`src/rtl/bus_term_sync.sv`:
```
// Bus-cycle termination sequencer for the 68000 side: synchronises /DTACK, /BERR, /VPA and
// emits one-cycle SET/CLR strobes for the termination latch. Timeout option: BUS_TERM_TIMEOUT_EN.

module bus_term_sync_chain #(
    parameter int STAGES = 2
) (
    input  logic CLK,
    input  logic nRESET,
    input  logic d_i,
    output logic q_o
);
    logic [STAGES-1:0] sync_q;

    // Chain resets to the deasserted (high) level of the active-low bus signal
    always_ff @(posedge CLK or negedge nRESET) begin
        if (!nRESET) sync_q <= '1;
        else         sync_q <= {sync_q[STAGES-2:0], d_i};
    end

    assign q_o = sync_q[STAGES-1];
endmodule

module bus_term_sync #(
    parameter int SYNC_STAGES    = 2,
    parameter int TIMEOUT_CYCLES = 1023
) (
    input  logic       CLK,
    input  logic       nRESET,
    input  logic       START,
    input  logic       ABORT,
    input  logic       nDTACK_IN,
    input  logic       nBERR_IN,
    input  logic       nVPA_IN,
    output logic       TERM_SET,
    output logic       TERM_CLR,
    output logic [1:0] STATUS,
    output logic       BUSY
);
    localparam int NUM_IN = 3;
    localparam int I_BERR = 0, I_DTACK = 1, I_VPA = 2;

    localparam logic [1:0] ST_DTACK   = 2'b00;
    localparam logic [1:0] ST_VPA     = 2'b01;
    localparam logic [1:0] ST_BERR    = 2'b10;
    localparam logic [1:0] ST_TIMEOUT = 2'b11;

    typedef enum logic [1:0] {S_IDLE, S_ARM, S_WAIT, S_TERM} state_e;

    if (SYNC_STAGES < 2 || SYNC_STAGES > 3 ||
        TIMEOUT_CYCLES < 4 || TIMEOUT_CYCLES > 65535) begin : g_param_err
        $error("bus_term_sync: parameter out of legal range");
    end

    logic [NUM_IN-1:0] n_raw, n_sync;
    assign n_raw = {nVPA_IN, nDTACK_IN, nBERR_IN};

    for (genvar i = 0; i < NUM_IN; i++) begin : g_sync
        bus_term_sync_chain #(.STAGES(SYNC_STAGES)) u_sync (
            .CLK    (CLK),
            .nRESET (nRESET),
            .d_i    (n_raw[i]),
            .q_o    (n_sync[i])
        );
    end

    state_e     state_q, state_d;
    logic [1:0] cause_d;
    logic       term_set_q, term_set_d;
    logic       term_clr_q, term_clr_d;
    logic       busy_q, busy_d;
    logic [1:0] status_q, status_d;
    logic       timeout;

`ifdef BUS_TERM_TIMEOUT_EN
    localparam int CNT_W = $clog2(TIMEOUT_CYCLES + 1);
    localparam logic [CNT_W-1:0] CNT_MAX = CNT_W'(TIMEOUT_CYCLES);

    logic [CNT_W-1:0] cnt_q, cnt_d;

    assign timeout = (cnt_q == CNT_MAX);

    // Counts only while a cycle is open; saturates so a late exit can never wrap it
    always_comb begin
        cnt_d = cnt_q;
        if (state_q == S_IDLE && START && !ABORT)
            cnt_d = '0;
        else if ((state_q == S_ARM || state_q == S_WAIT) && cnt_q != CNT_MAX)
            cnt_d = cnt_q + 1'b1;
    end

    always_ff @(posedge CLK or negedge nRESET) begin
        if (!nRESET) cnt_q <= '0;
        else         cnt_q <= cnt_d;
    end
`else
    assign timeout = 1'b0;
`endif

    always_ff @(posedge CLK or negedge nRESET) begin
        if (!nRESET) begin
            state_q    <= S_IDLE;
            term_set_q <= 1'b0;
            term_clr_q <= 1'b0;
            busy_q     <= 1'b0;
            status_q   <= ST_DTACK;
        end else begin
            state_q    <= state_d;
            term_set_q <= term_set_d;
            term_clr_q <= term_clr_d;
            busy_q     <= busy_d;
            status_q   <= status_d;
        end
    end

    always_comb begin
        state_d = state_q;
        cause_d = status_q;
        unique case (state_q)
            S_IDLE: if (START) state_d = S_ARM;
            // Refuse to start watching until every input is released, so a stale
            // acknowledge left over from the previous cycle cannot end this one
            S_ARM: begin
                if (timeout) begin
                    state_d = S_TERM;
                    cause_d = ST_TIMEOUT;
                end else if (&n_sync) begin
                    state_d = S_WAIT;
                end
            end
            S_WAIT: begin
                if (!n_sync[I_BERR]) begin
                    state_d = S_TERM;
                    cause_d = ST_BERR;
                end else if (!n_sync[I_DTACK]) begin
                    state_d = S_TERM;
                    cause_d = ST_DTACK;
                end else if (!n_sync[I_VPA]) begin
                    state_d = S_TERM;
                    cause_d = ST_VPA;
                end else if (timeout) begin
                    state_d = S_TERM;
                    cause_d = ST_TIMEOUT;
                end
            end
            S_TERM: state_d = S_IDLE;
            default: state_d = S_IDLE;
        endcase
        if (ABORT) state_d = S_IDLE;
    end

    // Outputs are registered from the next state, so each strobe lines up with its state
    always_comb begin
        term_set_d = (state_d == S_TERM);
        term_clr_d = ABORT || (state_q == S_IDLE && START);
        busy_d     = (state_d != S_IDLE);
        status_d   = (state_d == S_TERM && state_q != S_TERM) ? cause_d : status_q;
    end

    assign TERM_SET = term_set_q;
    assign TERM_CLR = term_clr_q;
    assign STATUS   = status_q;
    assign BUSY     = busy_q;
endmodule

```
`config.mk`:
```
export PLATFORM = ihp-sg13g2
export DESIGN_NAME = bus_term_sync
export DESIGN_NICKNAME = d
export VERILOG_FILES = /design/src/rtl/bus_term_sync.sv
export SDC_FILE = /design/constraint.sdc
export NUM_CORES = 1
export LEC_CHECK = 0
export BUFFER_PORTS_ARGS = -buffer_cell sg13g2_buf_4
export CORE_AREA = 20 20 83 86
export DETAILED_ROUTE_END_ITERATION = 6
export DIE_AREA = 0 0 103 106
export GPL_ROUTABILITY_DRIVEN = 0
export PLACE_DENSITY_LB_ADDON = 0.2
export SLEW_MARGIN = 30
export SYNTH_ARGS = -nofsm -noshare
export SYNTH_HDL_FRONTEND = slang
export SYNTH_HIERARCHICAL = 1
export SYNTH_SLANG_ARGS = --single-unit
```
`constraint.sdc`:
```
create_clock -name CLK -period 1.05 [get_ports CLK]
set_input_delay 0.2625 -clock CLK [delete_from_list [all_inputs] [get_ports CLK]]
set_output_delay 0.2625 -clock CLK [all_outputs]
set_load 0.02 [all_outputs]
```
---- Word level (Yosys, flattened, before mapping) ----
Cells that the tools add are included.
word-level totals
  logic and storage cells ................. 31
  output and inout port bits .............. 5
  bits in latches ......................... 0
  memories ................................ 0
  register bits after elaboration ......... 13
  bits in writable memories ............... 0
  memory bits (read-only) ................. 0
  input port bits ......................... 7
cells by class
  divide/modulo/power cells ............... 0
  add/sub/neg operators ................... 0
  $mul .................................... 0
  reductions and logical operators ........ 7
  mux-type cells .......................... 10
  equal/unequal tests ..................... 6
  shift operators ......................... 0
  magnitude comparators ................... 0
  bitwise operators ....................... 0
operators with widths
  operator            number
  $mux 2              9
  $pmux 2 s4          1
  $eq 2x2->1 const B  3
  $reduce_and 3->1    2
  $ne 3x3->1 const B  1
  $eq 2x1->1 const B  1
  $logic_and 1x1->1   2
  $logic_not 2->1     1
  $ne 2x2->1 const B  1
  $reduce_bool 2->1   1
  $logic_or 1x1->1    1

---- Depth between registers and ports, before layout ----
Gate-level depths: netlist of run 1.
  depth after elaboration ................. 8
  gate-level depth with buffers ........... 4
  gate-level depth less buffers ........... 4

---- By module ----
Netlist of run 1, hierarchy kept.
by module, submodules not included
  module               instances  area each (µm²)  sequential area each (µm²)  cells each
  bus_term_sync        1          566.1            342.9                       32
  bus_term_sync_chain  3          112.5            98.0                        4

---- Worst setup path before layout of run 1 ----
Ideal clock, no wire load.
  path type ............................... flip-flop to flip-flop
  start point ............................. register state_q[1]
  end point ............................... register term_set_q (netlist: TERM_SET)
  setup slack ............................. 0.398 ns
  required time ........................... 0.931 ns
  cell stages (with the launch flop) ...... 4
  data arrival time ....................... 0.533 ns
  path buffers ............................ 0
  clock period less this slack ............ 0.652 ns
  setup time .............................. 0.119 ns
  path through ............................ dfrbpq_1 -> nor2b_2 -> and2_2 -> nor2b_2
on the way
  word-level cells in the longest chain between the ends .. 6
  elaborated cells on any way between the ends .. 12
  classes of those cells .................. 4 x eq/ne; 7 x mux; 1 x reduce/logical
ends and longest elaborated chain
  what                    line  source
  from (decl)             66    state_e state_q, state_d;
  from (signal assigned)  107   state_q <= state_d;
  $mux 2                  137   end else if (!n_sync[I_VPA]) begin
  $mux 2                  134   end else if (!n_sync[I_DTACK]) begin
  $mux 2                  131   if (!n_sync[I_BERR]) begin
  $pmux 2 s4 *            118   unique case (state_q)
  $mux 2 *                148   if (ABORT) state_d = S_IDLE;
  $eq 2x2->1 *            153   term_set_d = (state_d == S_TERM);
  via term_set_d          68    logic term_set_q, term_set_d;
  to (signal assigned)    108   term_set_q <= term_set_d;
  to (decl)               68
Mark *: on every way through the listed nets, which the timed path passes. The rest lies on a longest branch.
A chain may end at the register's enable or synchronous reset.

---- Worst setup path in the final report of run 1 ----
  start point ............................. register status_q[1] (netlist: STATUS[1])
  end point ............................... output port STATUS[1]
RTL lines
  what                    line  source
  from (decl)             71    logic [1:0] status_q, status_d;
  from (signal assigned)  111   status_q <= status_d;
  to (decl)               36    output logic [1:0] STATUS,
No word-level cell between the ends.

==> results of run 1 <==
==> sequential cells by signal, summed over array words and instances, names as in the netlist <==
name                  count
BUSY                      1
STATUS                    2
TERM_CLR                  1
TERM_SET                  1
g_sync.u_sync/sync_q      6
state_q                   2
==> per-layer routing <==
layer	up-vias	global-route usage [%]	wire (um)
Metal1	179	-	-
Metal2	109	4.23	640
Metal3	2	3.29	608
Metal4	0	0	8
Metal5	-	0	0
==> report_power, final <==
part	switching [W]	internal, W
clock	0.0000948	0.0000602
combinational	0.0000360	0.0000413
sequential	0.00000994	0.000686
==> layout make-up <==
class                           count  area (um^2)  area share (%)
Timing Repair Buffer               12          169            15.3
Clock buffer                        3         27.2            2.46
Multi-Input combinational cell     22          207            18.7
Sequential cell                    13          637            57.6
Inverter                            9         59.9            5.42
Clock inverter                      1         5.44           0.493
==> cell families (layout without fill, tap and decap cells) <==
| kind of cell | after synthesis | in the layout | share of synthesized area [%] |
|---|---|---|---|
| AOI/OAI and AO/OA | 7 | 7 | 7.23 |
| buffers and inverters | 9 | 25 | 6.63 |
| DFF | 13 | 13 | 70.5 |
| and+or+nand+nor | 15 | 15 | 15.7 |
==> worst paths after layout <==
| kind | slack [ps] | startpoint | cells after the start | endpoint |
|---|---|---|---|---|
| min in group asynchronous | 290 | nRESET | 1 | g_sync[2].u_sync/sync_q[0] |
| worst min register to register | 200 | g_sync[2].u_sync/sync_q[0] | 0 | g_sync[2].u_sync/sync_q[1] |
| worst min-delay path | 200 | nDTACK_IN | 2 | g_sync[1].u_sync/sync_q[0] |
| worst max register to register | 310 | state_q[1] | 3 | TERM_SET |
| max in group asynchronous | 570 | nRESET | 2 | TERM_CLR |
| worst max-delay path | 290 | STATUS[1] | 1 | STATUS[1] |
==> cells in the mapped netlist <==
| library cell | count |
|---|---|
| a21oi_1 | 4 |
| a22oi_1 | 1 |
| and2_1 | 2 |
| and2_2 | 1 |
| and3_1 | 1 |
| dfrbpq_1 | 13 |
| inv_1 | 3 |
| inv_2 | 6 |
| nand2_1 | 2 |
| nor2_1 | 3 |
| nor2b_1 | 2 |
| nor2b_2 | 2 |
| nor3_1 | 1 |
| o21ai_1 | 2 |
| or2_2 | 1 |
==> stage by stage <==
| stage | cell area [um^2] | hold slack (ps) | util [%] | std cells |
|---|---|---|---|---|
| 6_report | 1100 | 200 | 29.3 | 60 |
| 5_1_grt | 1100 | 180 | 29.3 | 60 |
| 4_1_cts | 1100 | 193 | 29.3 | 60 |
| 3_5_place_dp | 1070 | 184 | 28.4 | 56 |
| 3_3_place_gp | 1070 | 184 | 28.4 | 56 |
| 2_1_floorplan | 904 | 184 | - | 44 |
==> flow_metrics.env, run 1 <==
export IMPL_status="completed"
export IMPL_die_w_um=103
export IMPL_critPathMaxFanout=3
export IMPL_grt_max_degree=9
export IMPL_yosysTopAreaCell="dfrbpq_1"
export IMPL_via_per_inst=4.83
export IMPL_synth_area_top_cells="dfrbpq_1, inv_2, a21oi_1"
export IMPL_drt_wl_total_mm=1.26
export IMPL_first_pass_iters=4
export IMPL_clock_sinks=13
export IMPL_syn2layout_area_growth_pct=22.3
export IMPL_io_buffers=11
export IMPL_setup_violations=0
export IMPL_drc_errors=0
export IMPL_final_common_cell="dfrbpq_1"
export IMPL_finalCritPeriodShare_pct=72.6
export IMPL_track_usage_pct=1.85
export IMPL_grt_pass1_wl_mm=2.04
export IMPL_clkTransAtPathRegs_ps=70
export IMPL_worstHoldPathType="in2reg"
export IMPL_num_vias=290
export IMPL_postCtsSetupBuffers=0
export IMPL_max_cap_violations=0
export IMPL_drive_gt1_share_pct=41.7
export IMPL_relSlewSlack_pct=95.3
export IMPL_synth_cell_types=15
export IMPL_finalHoldViolations=0
export IMPL_finClkSkew_ps=1.63
export IMPL_cts_tree="built"
export IMPL_antenna_cells=0
export IMPL_clock_root_buffer="buf_2"
export IMPL_place_ws_ps=337
export IMPL_numCtsBuffers=3
export IMPL_fp_dieArea_um2=10900
export IMPL_max_freq_ghz=1.31
export IMPL_die_h_um=106
export IMPL_endpoint_kind="primary output"
export IMPL_crit_buf_inv=1
export IMPL_clockBufferDepth=2
export IMPL_synth_warnings=6
export IMPL_ant_nets=0
export IMPL_antenna_found_initial=0
export IMPL_cpLargestDelayFamily="flip-flops"
export IMPL_io_pins=12
export IMPL_drt_iter0_markers=7
export IMPL_core_um2=3770
export IMPL_nets=68
export IMPL_path_class="reg2out"
export IMPL_grt_pass1_vias=319
export IMPL_start_util_pct=23.9
export IMPL_synth_fp_nets=51
export IMPL_worst_slew_pin_transition_ps=117
export IMPL_cts_max_level=1
export IMPL_grt_overflow=0
export IMPL_setup_ws_ps=288
export IMPL_fin_crit_ps=762
export IMPL_cp_slowest_cell="dfrbpq_1"
export IMPL_tns_ps=0
export IMPL_worstPathArrival_ps=500
export IMPL_final_cell_mix="dfrbpq_1, buf_4, inv_2"
export IMPL_synth_top_area_share_pct=70.5
export IMPL_synthesis_area_um2=904
export IMPL_hpwl_um=995
export IMPL_cts_resized=0
export IMPL_syn_avg_cell_area_um2=20.5
export IMPL_drv_fanout=0
export IMPL_rsz0062_at_grt="false"
export IMPL_wl_per_cell_um=21.0
export IMPL_finalPower_w=0.000928
export IMPL_cp_slowest_stage_delay_ps=220
export IMPL_seq_area_frac_synth_pct=70.5
export IMPL_postCtsHoldBufs=0
export IMPL_tap_cells=0
export IMPL_yosys_register_bits=13
export IMPL_insertion_delay_ps=170
export IMPL_p_per_area_nw_per_um2=840
export IMPL_cp_required_ps=790
export IMPL_rows=16
export IMPL_maxSlewViolCount=0
export IMPL_fillers=257
export IMPL_ir_worst_vdd_mv=5.44
export IMPL_path_cells="buf_4"
export IMPL_p_leak_nw=171
export IMPL_syn_inst=44
export IMPL_start_kind="flop"
Power figures use the tool's default switching activity.
==> run 2, diff against run 1 <==
==> constraint.sdc (replaced) <==
create_clock -name CLK -period 0.8 [get_ports CLK]
set_input_delay 0.2 -clock CLK [delete_from_list [all_inputs] [get_ports CLK]]
set_output_delay 0.2 -clock CLK [all_outputs]
set_load 0.02 [all_outputs]
==> run 2 against run 1 <==
- sequential share of layout area decreased by 0.28 points
- critical path depth increased by 2
- hold slack got worse by 62 ps
- utilization increased by 0.14 points
- count of clock-buffer cells in the layout unchanged
- sequential power increased by 31%
- die area unchanged
- highest routed layer is now Metal3
- clock skew decreased by 0.50 ps
- clock power increased by 32%
- power increased by 31%
==> flow_metrics.env, run 2 (synthesis gave the netlist of run 1 again) <==
export IMPL_status="completed"
export IMPL_largest_reg_flops=6
export IMPL_clkTransAtPathRegs_ps=70
export IMPL_track_usage_pct=1.87
export IMPL_grt_max_degree=8
export IMPL_final_common_cell="dfrbpq_1"
export IMPL_p_leak_nw=171
export IMPL_start_util_pct=23.9
export IMPL_fp_dieArea_um2=10900
export IMPL_cts_max_level=1
export IMPL_largest_register="g_sync.u_sync/sync_q"
export IMPL_core_um2=3770
export IMPL_die_w_um=103
export IMPL_finalCritPeriodShare_pct=91.9
export IMPL_crit_buf_inv=0
export IMPL_cpLargestDelayFamily="simple AND/OR/NAND/NOR gates"
export IMPL_first_pass_iters=2
export IMPL_grt_pass1_vias=337
export IMPL_antenna_found_initial=0
export IMPL_r2r_end="TERM_SET"
export IMPL_rows=16
export IMPL_syn2layout_area_growth_pct=22.9
export IMPL_postCtsHoldBufs=0
export IMPL_numCtsBuffers=3
export IMPL_fillers=260
export IMPL_clock_root_buffer="buf_2"
export IMPL_reg2reg_slack_ps=60
export IMPL_drive_gt1_share_pct=41.7
export IMPL_cp_slowest_cell="dfrbpq_1"
export IMPL_drt_iter0_markers=9
export IMPL_grt_overflow=0
export IMPL_tns_ps=0
export IMPL_drv_fanout=0
export IMPL_cts_tree="built"
export IMPL_cp_required_ps=850
export IMPL_grt_pass1_wl_mm=2.03
export IMPL_io_pins=12
export IMPL_num_vias=288
export IMPL_finClkSkew_ps=1.13
export IMPL_final_cell_mix="dfrbpq_1, buf_4, inv_2, a21oi_1, inv_1"
export IMPL_rsz0062_at_grt="false"
export IMPL_worstHoldPathType="in2reg"
export IMPL_finalHoldViolations=0
export IMPL_fin_crit_ps=736
export IMPL_path_class="reg2reg"
export IMPL_cp_common_cell="nor2b_2"
export IMPL_hpwl_um=982
export IMPL_ir_worst_vdd_mv=8.49
export IMPL_hold_path_depth=2
export IMPL_nets=68
export IMPL_clock_sinks=13
export IMPL_drt_wl_total_mm=1.23
export IMPL_insertion_delay_ps=170
export IMPL_clockBufferDepth=2
export IMPL_die_h_um=106
export IMPL_postCtsSetupBuffers=0
export IMPL_path_cells="nor2b_2, and2_2, nor2b_2"
export IMPL_relSlewSlack_pct=96.4
export IMPL_via_per_inst=4.80
export IMPL_p_per_area_nw_per_um2=1100
export IMPL_worstPathArrival_ps=790
export IMPL_start_kind="flop"
export IMPL_drc_errors=0
export IMPL_setup_violations=0
export IMPL_endpoint_kind="flop"
export IMPL_antenna_cells=0
export IMPL_io_buffers=11
export IMPL_r2r_start="state_q[1]"
export IMPL_max_cap_violations=0
export IMPL_maxSlewViolCount=0
export IMPL_cts_resized=0
export IMPL_tap_cells=0
export IMPL_max_freq_ghz=1.36
export IMPL_wl_per_cell_um=20.5
export IMPL_critPathMaxFanout=5
export IMPL_cp_slowest_stage_delay_ps=230
export IMPL_ant_nets=0
export IMPL_min_from="nVPA_IN"
export IMPL_placed_cells=56
export IMPL_reg2reg_depth=3
export IMPL_final_cell_count_no_fill=60
export IMPL_min_to="g_sync[2].u_sync/sync_q[0]"
export IMPL_worst_slew_pin_transition_ps=91.3
==> run 2: cell types whose count changed in the layout (fill, tap and decap cells not counted) <==
cell / previous run / this run
buf_4: 11 / 12
buf_2: 4 / 3
==> run 2: worst max path at each step <==
| stage | startpoint | to | slack (ps) | depth (start not counted) |
|---|---|---|---|---|
| after floorplan | state_q[1] | TERM_SET | 150 | 3 |
| after global routing | state_q[1] | TERM_SET | 20 | 3 |
| final | state_q[1] | TERM_SET | 60 | 3 |
| after CTS | state_q[1] | TERM_SET | 60 | 3 |
| after detailed placement | state_q[1] | TERM_SET | 90 | 3 |
| after global placement | state_q[1] | TERM_SET | 120 | 3 |
==> run 2: through the flow <==
stage	hold slack, ps	setup slack, ps	area [um^2]	utilization, %	power [W]
2_1_floorplan	184	148	904	-	0.000970
3_3_place_gp	186	123	1080	28.6	0.00103
3_5_place_dp	186	90.5	1080	28.6	0.00103
4_1_cts	128	64.4	1110	29.4	0.00123
5_1_grt	114	19.2	1110	29.4	0.00126
6_report	138	64.5	1110	29.4	0.00122
==> run 2: metal layers <==
| layer | wire length (um) | global-route usage, % |
|---|---|---|
| Metal5 | 0 | 0 |
| Metal4 | 0 | 0 |
| Metal3 | 618 | 3.42 |
| Metal2 | 611 | 4.14 |
==> run 2: final cells by class <==
type	count	area, um^2	area share, %
clock inverter	1	5.44	0.490
multi-input combinational	22	207	18.6
clock buffer	3	27.2	2.45
sequential	13	637	57.4
timing repair buffer	12	174	15.7
inverter	9	59.9	5.39
==> run 2: power breakdown <==
group | switching, W | internal, W
Sequential | 0.0000128 | 0.000900
Clock | 0.000125 | 0.0000791
Combinational | 0.0000471 | 0.0000552
==> run 3, diff against run 2 <==
--- a/config.mk
+++ b/config.mk
@@ -6,9 +6,9 @@
 export NUM_CORES = 1
 export LEC_CHECK = 0
 export BUFFER_PORTS_ARGS = -buffer_cell sg13g2_buf_4
-export CORE_AREA = 20 20 83 86
+export CORE_AREA = 18 18 81 84
 export DETAILED_ROUTE_END_ITERATION = 6
-export DIE_AREA = 0 0 103 106
+export DIE_AREA = 0 0 99 102
 export GPL_ROUTABILITY_DRIVEN = 0
 export PLACE_DENSITY_LB_ADDON = 0.2
 export SLEW_MARGIN = 30
==> run 3 against run 2 <==
- flip-flop and latch count unchanged
- count of clock-buffer cells in the layout did not move
- routed wire length down 4.3%
- clock power grew 2%
- first-iteration DRC count rose to 4.9 times the previous value
- cell count is the same
- hold slack improved by 0.74 ps
- power grew 0.32%
- global-route usage increased by 0.16 points
- critical path type unchanged
- critical endpoint unchanged
==> flow_metrics.env, run 3 (synthesis gave the netlist of run 1 again) <==
export IMPL_antenna_cells=0
export IMPL_postCtsHoldBufs=0
export IMPL_finClkSkew_ps=3.81
export IMPL_rsz0062_at_grt="false"
export IMPL_clockBufferDepth=2
export IMPL_worstHoldPathType="in2reg"
export IMPL_min_from="nDTACK_IN"
export IMPL_first_pass_iters=3
export IMPL_drt_wl_total_mm=1.18
export IMPL_antenna_found_initial=0
export IMPL_fin_crit_ps=725
export IMPL_insertion_delay_ps=170
export IMPL_wl_per_cell_um=19.6
export IMPL_syn2layout_area_growth_pct=22.9
export IMPL_relSlewSlack_pct=95.9
export IMPL_grt_max_degree=9
export IMPL_io_pins=12
export IMPL_grt_pass1_vias=330
export IMPL_postCtsSetupBuffers=0
export IMPL_fp_dieArea_um2=10100
export IMPL_endpoint_kind="flop"
export IMPL_nets=68
export IMPL_cts_tree="built"
export IMPL_cp_required_ps=860
export IMPL_p_leak_nw=186
export IMPL_fin_area_um2=1110
export IMPL_largest_register="g_sync.u_sync/sync_q"
export IMPL_numCtsBuffers=3
export IMPL_p_per_area_nw_per_um2=1100
export IMPL_tns_ps=0
export IMPL_seq_area_um2=637
export IMPL_grt_pass1_wl_mm=2.03
export IMPL_finalHoldViolations=0
export IMPL_start_util_pct=22.5
export IMPL_final_common_cell="dfrbpq_1"
export IMPL_place_ws_ps=111
export IMPL_status="completed"
export IMPL_ir_worst_vdd_mv=9.05
export IMPL_fillers=276
export IMPL_reg2reg_depth=3
export IMPL_rows=17
export IMPL_worst_slew_pin_transition_ps=104
export IMPL_via_per_inst=5.00
export IMPL_clock_sinks=13
export IMPL_hold_path_depth=2
export IMPL_cts_resized=0
export IMPL_multi_input_area_um2=207
export IMPL_drive_gt1_share_pct=41.7
export IMPL_io_buffers=11
export IMPL_tap_cells=0
export IMPL_r2r_end="TERM_SET"
export IMPL_path_class="reg2reg"
export IMPL_clock_root_buffer="buf_2"
export IMPL_final_cell_mix="dfrbpq_1, buf_4, inv_2, a21oi_1, inv_1"
export IMPL_num_vias=300
export IMPL_max_freq_ghz=1.38
export IMPL_min_to="g_sync[1].u_sync/sync_q[0]"
export IMPL_reg2reg_slack_ps=70
export IMPL_drt_iter0_markers=44
export IMPL_setup_ws_ps=74.6
export IMPL_ant_nets=0
export IMPL_hpwl_um=940
export IMPL_max_cap_violations=0
export IMPL_drc_errors=0
export IMPL_start_kind="flop"
export IMPL_largest_reg_flops=6
export IMPL_setup_violations=0
export IMPL_cts_max_level=1
export IMPL_worstPathArrival_ps=790
export IMPL_die_h_um=102
export IMPL_clkTransAtPathRegs_ps=70
export IMPL_drv_fanout=0
export IMPL_r2r_start="state_q[1]"
export IMPL_finalCritPeriodShare_pct=90.7
export IMPL_core_um2=4010
export IMPL_track_usage_pct=2.03
export IMPL_die_w_um=99
export IMPL_critPathMaxFanout=5
export IMPL_grt_overflow=0
export IMPL_maxSlewViolCount=0
export IMPL_postPlaceCellArea_um2=1080
export IMPL_hold_worst_slack_ps=139
## run 3: cell counts in the layout (fill, tap and decap cells not counted)
No cell type changed its count.
## run 3: worst max-delay path, stage by stage, from the launching register on
cell and delay (ps):
dfrbpq_1 230, nor2b_2 150, and2_2 140, nor2b_2 90
## run 3: how the worst max path moves through the flow
stage	slack, ps	start	endpoint	cells after the start
2_1_floorplan	150	state_q[1]	TERM_SET	3
3_3_place_gp	120	state_q[1]	TERM_SET	3
3_5_place_dp	110	state_q[1]	TERM_SET	3
4_1_cts	80	STATUS[1]	STATUS[1]	1
5_1_grt	20	STATUS[1]	STATUS[1]	1
6_report	70	state_q[1]	TERM_SET	3
## run 3: final cells by class
cell class	instances	share of cell area [%]
multi-input cells	22	18.6
clock buffers	3	2.45
flip-flops and latches	13	57.4
inverters	9	5.39
repair buffers	12	15.7
clock inverters	1	0.490
## run 3: per-stage QoR
step / util [%] / power [W] / instances
floorplan: - / 0.000970 / 44
global placement: 26.9 / 0.00103 / 56
detailed placement: 26.9 / 0.00103 / 56
CTS: 27.7 / 0.00124 / 60
global route: 27.7 / 0.00128 / 60
finish: 27.7 / 0.00122 / 60
## run 3: power by group
group	internal, W	switching, W	total [W]
Sequential	0.000899	0.0000135	0.000913
Combinational	0.0000552	0.0000469	0.000102
Clock	0.0000792	0.000129	0.000208
Total	0.00103	0.000189	0.00122
## run 3: layer usage
metal   track usage [%]  vias up  share of wire [%]  wire (um)
Metal5                0        -                  0          0
Metal1                -      177                  -          -
Metal4                0        0               0.42          5
Metal3             3.42        2                 46        536
Metal2             4.84      121                 54        634
